$ cat src/rtl/nmos_pmos_pkg.sv
// Four-state value type and switch/node evaluation functions for nmos_pmos.
package nmos_pmos_pkg;

  typedef enum logic [1:0] {
    L0 = 2'b00,
    L1 = 2'b01,
    LZ = 2'b10,
    LX = 2'b11
  } logic4_t;

  localparam logic [1:0] RESET_LANE = LZ;

  // An unknown gate may or may not conduct, so a driven source becomes X.
  function automatic logic4_t nmos_eval(input logic4_t gate, input logic4_t data);
    logic4_t r;
    case (gate)
      L1:      r = data;
      L0:      r = LZ;
      default: r = (data == LZ) ? LZ : LX;
    endcase
    return r;
  endfunction

  function automatic logic4_t pmos_eval(input logic4_t gate, input logic4_t data);
    logic4_t r;
    case (gate)
      L0:      r = data;
      L1:      r = LZ;
      default: r = (data == LZ) ? LZ : LX;
    endcase
    return r;
  endfunction

  function automatic logic4_t resolve(input logic4_t a, input logic4_t b);
    logic4_t r;
    if (a == LZ)      r = b;
    else if (b == LZ) r = a;
    else if (a == b)  r = a;
    else              r = LX;
    return r;
  endfunction

endpackage

$ cat src/rtl/nmos_pmos_if.sv
// Bus bundle for nmos_pmos; contention exists only with NMOS_PMOS_CONTENTION_EN.
interface nmos_pmos_if #(
  parameter int WIDTH = 8
);
  logic               in_valid;
  logic [2*WIDTH-1:0] n_data;
  logic [2*WIDTH-1:0] n_gate;
  logic [2*WIDTH-1:0] p_data;
  logic [2*WIDTH-1:0] p_gate;
  logic               out_valid;
  logic [2*WIDTH-1:0] out;
`ifdef NMOS_PMOS_CONTENTION_EN
  logic [WIDTH-1:0]   contention;

  modport master (output in_valid, n_data, n_gate, p_data, p_gate,
                  input  out_valid, out, contention);
  modport slave  (input  in_valid, n_data, n_gate, p_data, p_gate,
                  output out_valid, out, contention);
`else
  modport master (output in_valid, n_data, n_gate, p_data, p_gate,
                  input  out_valid, out);
  modport slave  (input  in_valid, n_data, n_gate, p_data, p_gate,
                  output out_valid, out);
`endif
endinterface

$ cat src/rtl/nmos_pmos_mos_lane.sv
// Combinational single-lane nmos/pmos pair; fight term with NMOS_PMOS_CONTENTION_EN.
module mos_lane
  import nmos_pmos_pkg::*;
(
  input  logic [1:0] n_data_i,
  input  logic [1:0] n_gate_i,
  input  logic [1:0] p_data_i,
  input  logic [1:0] p_gate_i,
`ifdef NMOS_PMOS_CONTENTION_EN
  output logic       fight_o,
`endif
  output logic [1:0] node_o
);

  logic4_t n_out;
  logic4_t p_out;
  logic4_t node;

  always_comb begin
    n_out = nmos_eval(logic4_t'(n_gate_i), logic4_t'(n_data_i));
    p_out = pmos_eval(logic4_t'(p_gate_i), logic4_t'(p_data_i));
    node  = resolve(n_out, p_out);
  end

  assign node_o = node;

`ifdef NMOS_PMOS_CONTENTION_EN
  assign fight_o = (n_out != LZ) && (p_out != LZ) && (node == LX);
`endif

endmodule

$ cat src/rtl/nmos_pmos.sv
// Multi-lane registered nmos/pmos node model; NMOS_PMOS_CONTENTION_EN adds contention flags.
module nmos_pmos
  import nmos_pmos_pkg::*;
#(
  parameter int WIDTH = 8
) (
  input logic         clk,
  input logic         rst,
  nmos_pmos_if.slave  bus
);

  logic [2*WIDTH-1:0] node_d;
  logic [2*WIDTH-1:0] out_q;
  logic               out_valid_q;
`ifdef NMOS_PMOS_CONTENTION_EN
  logic [WIDTH-1:0]   fight_d;
  logic [WIDTH-1:0]   contention_q;
`endif

  for (genvar i = 0; i < WIDTH; i++) begin : g_lane
    mos_lane u_lane (
      .n_data_i (bus.n_data[2*i +: 2]),
      .n_gate_i (bus.n_gate[2*i +: 2]),
      .p_data_i (bus.p_data[2*i +: 2]),
      .p_gate_i (bus.p_gate[2*i +: 2]),
`ifdef NMOS_PMOS_CONTENTION_EN
      .fight_o  (fight_d[i]),
`endif
      .node_o   (node_d[2*i +: 2])
    );
  end

  // Reset wins over in_valid; results hold while in_valid is low.
  always_ff @(posedge clk) begin
    if (rst) begin
      out_q        <= {WIDTH{RESET_LANE}};
      out_valid_q  <= 1'b0;
`ifdef NMOS_PMOS_CONTENTION_EN
      contention_q <= '0;
`endif
    end else begin
      out_valid_q <= bus.in_valid;
      if (bus.in_valid) begin
        out_q        <= node_d;
`ifdef NMOS_PMOS_CONTENTION_EN
        contention_q <= fight_d;
`endif
      end
    end
  end

  assign bus.out       = out_q;
  assign bus.out_valid = out_valid_q;
`ifdef NMOS_PMOS_CONTENTION_EN
  assign bus.contention = contention_q;
`endif

endmodule

$ cat src/flat_wrapper.sv
// flat-port wrapper written by rule: the top's interface ports become plain ports
module nmos_pmos_flat import nmos_pmos_pkg::*;
#(
  parameter int WIDTH = 8
)
  (clk, rst, bus_in_valid, bus_n_data, bus_n_gate, bus_p_data, bus_p_gate, bus_out_valid, bus_out);
  nmos_pmos_if #(.WIDTH(WIDTH)) bus_i ();
  input logic clk;
  input logic rst;
  input wire logic [$bits(bus_i.in_valid)-1:0] bus_in_valid;
  input wire logic [$bits(bus_i.n_data)-1:0] bus_n_data;
  input wire logic [$bits(bus_i.n_gate)-1:0] bus_n_gate;
  input wire logic [$bits(bus_i.p_data)-1:0] bus_p_data;
  input wire logic [$bits(bus_i.p_gate)-1:0] bus_p_gate;
  output wire logic [$bits(bus_i.out_valid)-1:0] bus_out_valid;
  output wire logic [$bits(bus_i.out)-1:0] bus_out;
  assign bus_i.in_valid = bus_in_valid;
  assign bus_i.n_data = bus_n_data;
  assign bus_i.n_gate = bus_n_gate;
  assign bus_i.p_data = bus_p_data;
  assign bus_i.p_gate = bus_p_gate;
  assign bus_out_valid = bus_i.out_valid;
  assign bus_out = bus_i.out;
  nmos_pmos #(.WIDTH(WIDTH)) u_core (.clk(clk), .rst(rst), .bus(bus_i));
endmodule
$ cat config.mk
export PLATFORM = ihp-sg13g2
export DESIGN_NAME = nmos_pmos_flat
export DESIGN_NICKNAME = d
export VERILOG_FILES = /design/src/rtl/nmos_pmos_pkg.sv /design/src/rtl/nmos_pmos_if.sv /design/src/rtl/nmos_pmos_mos_lane.sv /design/src/rtl/nmos_pmos.sv /design/src/flat_wrapper.sv
export SDC_FILE = /design/constraint.sdc
export NUM_CORES = 1
export LEC_CHECK = 0
export ABC_AREA = 1
export BUFFER_PORTS_ARGS = -buffer_cell sg13g2_buf_2
export CAP_MARGIN = 20
export CORE_MARGIN = 25
export CORE_UTILIZATION = 48
export CTS_BUF_LIST = sg13g2_buf_16
export CTS_CLUSTER_DIAMETER = 150
export CTS_CLUSTER_SIZE = 7
export DETAILED_ROUTE_END_ITERATION = 8
export PLACE_DENSITY_LB_ADDON = 0.05
export SLEW_MARGIN = 10
export SYNTH_ARGS = -nofsm -noshare
export SYNTH_HDL_FRONTEND = slang
export SYNTH_SLANG_ARGS = --single-unit
export TNS_END_PERCENT = 100
$ cat constraint.sdc
create_clock -name clk -period 0.8 [get_ports clk]
set_input_delay 0.08 -clock clk [delete_from_list [all_inputs] [get_ports clk]]
set_output_delay 0.08 -clock clk [all_outputs]
set_load 0.05 [all_outputs]
==> results.md <==
* #FFs+latches synth at 17
* Cell internal pwr at 2.317 mW
* Crit path time final at 0.5670 ns
* Placeable Area at 5240 sq um
* Final WL at 6.322 mm
* All-Layer GR Usage at 0.05558
* Main combinational cell family by area after synthesis: simple AND/OR/NAND/NOR gates
* Metal4 Wirelength at 38 um
* Max IR drop VDD at 0.01010 V
* # IOs at 84
* Simple-gate share of the synthesized area at 0.4868
* Worst Skew at 0 ns
* # clock sinks at 17
* WS Path Type: in -> reg
* Pin count of the biggest net entering global routing at 9
* Worst EP required at 0.81 ns
* Worst R2R End: u_core.bus.out[5]
* Clock share of power at 0.418
* Die W at 123.7 um
* Final net count at 390
* CP endpoint kind: register
* Grt ovf at 0
* CTS Buf Count at 5
* Power per cell area at 797.8 nW/um^2
* DIE AREA at 15,300 sq um
* DR vias at 1,525
* Setup TNS at 0 ns
* N_taps at 0
* Xor/xnor share of the synthesized area at 0
* DRT iter0 DRCs at 51
* Hold depth at 2
* Routed WL per cell at 19.51 um
* CP max FO at 3
* Minimum hold slack at 0.1522 ns
* Detailed Place HPWL at 5.632 mm
* Final Util at 0.7057
* Hold Startpoint: bus_in_valid
* Multiplexer share of the synthesized area at 0
* Residual DRC at 0
* Final-report hold violation count at 0
* Root buffer cell: buf_16
* Net Sw Power at 0.6330 mW
* First-pass GRT wire length at 9.856 mm
* Register area share after synthesis at 0.3196
* Post-synthesis compound-gate area fraction at 0.1121
* Post-synth top cells: nand2_1, nand2b_1, a21oi_1
* Clk buf depth at 2
* Die height at 123.7 um
* Synth area leader: dfrbpq_1
* Ys Warns at 1
* H-tree Lvls at 2
* Number of antenna diodes at 0
* RePlAce Congestion at 0.5065
* Worst reg2reg path depth at 2
* Status: complete, no violations
* Syn avg cell area at 12.06 sq um
* Reg-to-reg startpoint: u_core.bus.out[5]
* Flop pwr share at 0.406
* Syn-to-layout area delta at 41.92%
* Pins over their fanout limit at 0
* PortBufs at 83
* Post-CTS Resized at 0
* R2R Setup Slk at 0.32 ns
* Fin crit share at 0.7087
* Metal2 WL at 3.801 mm
* Syn Inst Count at 216
* RSZ-0062 raised after global routing: false
* Post-CTS Hold Buffers at 0
* Clock tree from TritonCTS: built
* Clk Latency, worst-skew pair at 0.13 ns
* Fmax at 1.764 GHz
* Pins Over Slew Limit at 0
* Drt first pass iters at 4
* Synth unique cells at 20
* Rel. slew slack at 0.9293
* Number of global-route vias before repair at 1,637
* Leakage power at 118.5 nW
* Share of layout cells above drive strength 1 at 0.3704
* Clk slew on worst S/H paths at 0.02 ns
* Combinational share of power at 0.176
* Area contributors post-synth: dfrbpq_1, nand2_1, nor3_2
* Top-count cell post-synth: nand2_1
* Vias per cell at 4.707
* Cell row count at 19
* Setup bufs post-CTS at 0
* Critical path arrival at 0.58 ns
* CP Launch Type: input pin
* Final ANT Viol Nets at 0
* Initial Util at 0.4972
* Sink of the worst hold path: u_core.bus.out[8]
* Final Power at 2.950 mW
* Final setup viols at 0
* Number of max-cap violations at 0
* Initial antenna violation count at 0
* Area of the mapped netlist at 2605 sq um
* Hold Crit Class: in -> reg
* Post-synth top area share at 0.3196
* Metal3 WL at 2.481 mm
* Sw Share at 0.2146
* Main flop type after synthesis: dfrbpq_1
* Slew @ Worst Pin at 0.1773 ns
## kinds of logic (layout without fill, tap and decap cells)
logic type / Yosys count / count (layout)
AND/OR/NAND/NOR: 136 / 136
AO/OA/AOI/OAI: 32 / 32
buffers and inverters: 30 / 122
flip-flops: 17 / 17
other: 1 / 17
## flip-flops by register name, indices dropped and copies added, names as in the netlist
register	cells
u_core.bus.out	16
u_core.bus.out_valid	1
## power groups by stage
| stage | registers [mW] | clock network (mW) | logic (mW) |
|---|---|---|---|
| global placement | 1.20 | 0 | 0.512 |
| detailed placement | 1.21 | 0 | 0.521 |
| global route | 1.20 | 1.27 | 0.575 |
| CTS | 1.20 | 1.24 | 0.523 |
| finish | 1.20 | 1.23 | 0.518 |
| floorplan | 1.30 | 0 | 0.212 |
## layout make-up
class                           instances  area (sq um)
Multi-Input combinational cell        168          1560
Clock inverter                          3         16.33
Timing Repair Buffer                   88         789.3
Tie cell                               17         123.4
Fill cell                             281          1542
Clock buffer                            5         226.8
Sequential cell                        17         832.8
Inverter                               26         148.8
## worst max-delay path by stage
stage                                 start                end  depth (start not counted)
after global routing          bus_p_gate[9]  u_core.bus.out[9]                         10
after CTS                     bus_p_gate[9]  u_core.bus.out[9]                          7
after floorplan           u_core.bus.out[6]  u_core.bus.out[6]                          2
after detailed placement      bus_p_gate[9]  u_core.bus.out[9]                          7
after global placement        bus_p_gate[5]  u_core.bus.out[5]                         10
final                         bus_p_gate[9]  u_core.bus.out[9]                          7
## metal layers
| metal | track usage | share of wire | vias to the layer above |
|---|---|---|---|
| Metal1 | - | - | 898 |
| Metal2 | 0.1452 | 0.60 | 612 |
| Metal3 | 0.08417 | 0.39 | 15 |
| Metal4 | 0 | 0.0060 | 0 |
| Metal5 | 0 | 0 | - |
## worst max-delay path, cell delays in order
cell and delay [ns]:
buf_2 0.07, nor3_2 0.11, nand3_1 0.12, nor2_1 0.07, nor2_1 0.04, nand2_1 0.04, nand2_1 0.05
## cells in the final DEF (no fill, tap or decap), drive strengths merged
cell type / count
nand2b: 25
dfrbpq: 17
o21ai: 8
nand3: 17
a21oi: 23
nand2: 53
inv: 29
nor3: 16
buf: 93
nor2: 16
or2: 8
nor2b: 1
tiehi: 17
a22oi: 1
## stage by stage
step | instances | worst slack (ns) | area [sq um]
after floorplan | 232 | 0.2113 | 2722
after global placement | 316 | 0.1208 | 3455
after detailed placement | 316 | 0.09422 | 3455
after CTS | 324 | 0.2329 | 3698
after global routing | 324 | 0.1338 | 3698
final | 324 | 0.2330 | 3698
Note: power is estimated with default switching activity, not from simulation.
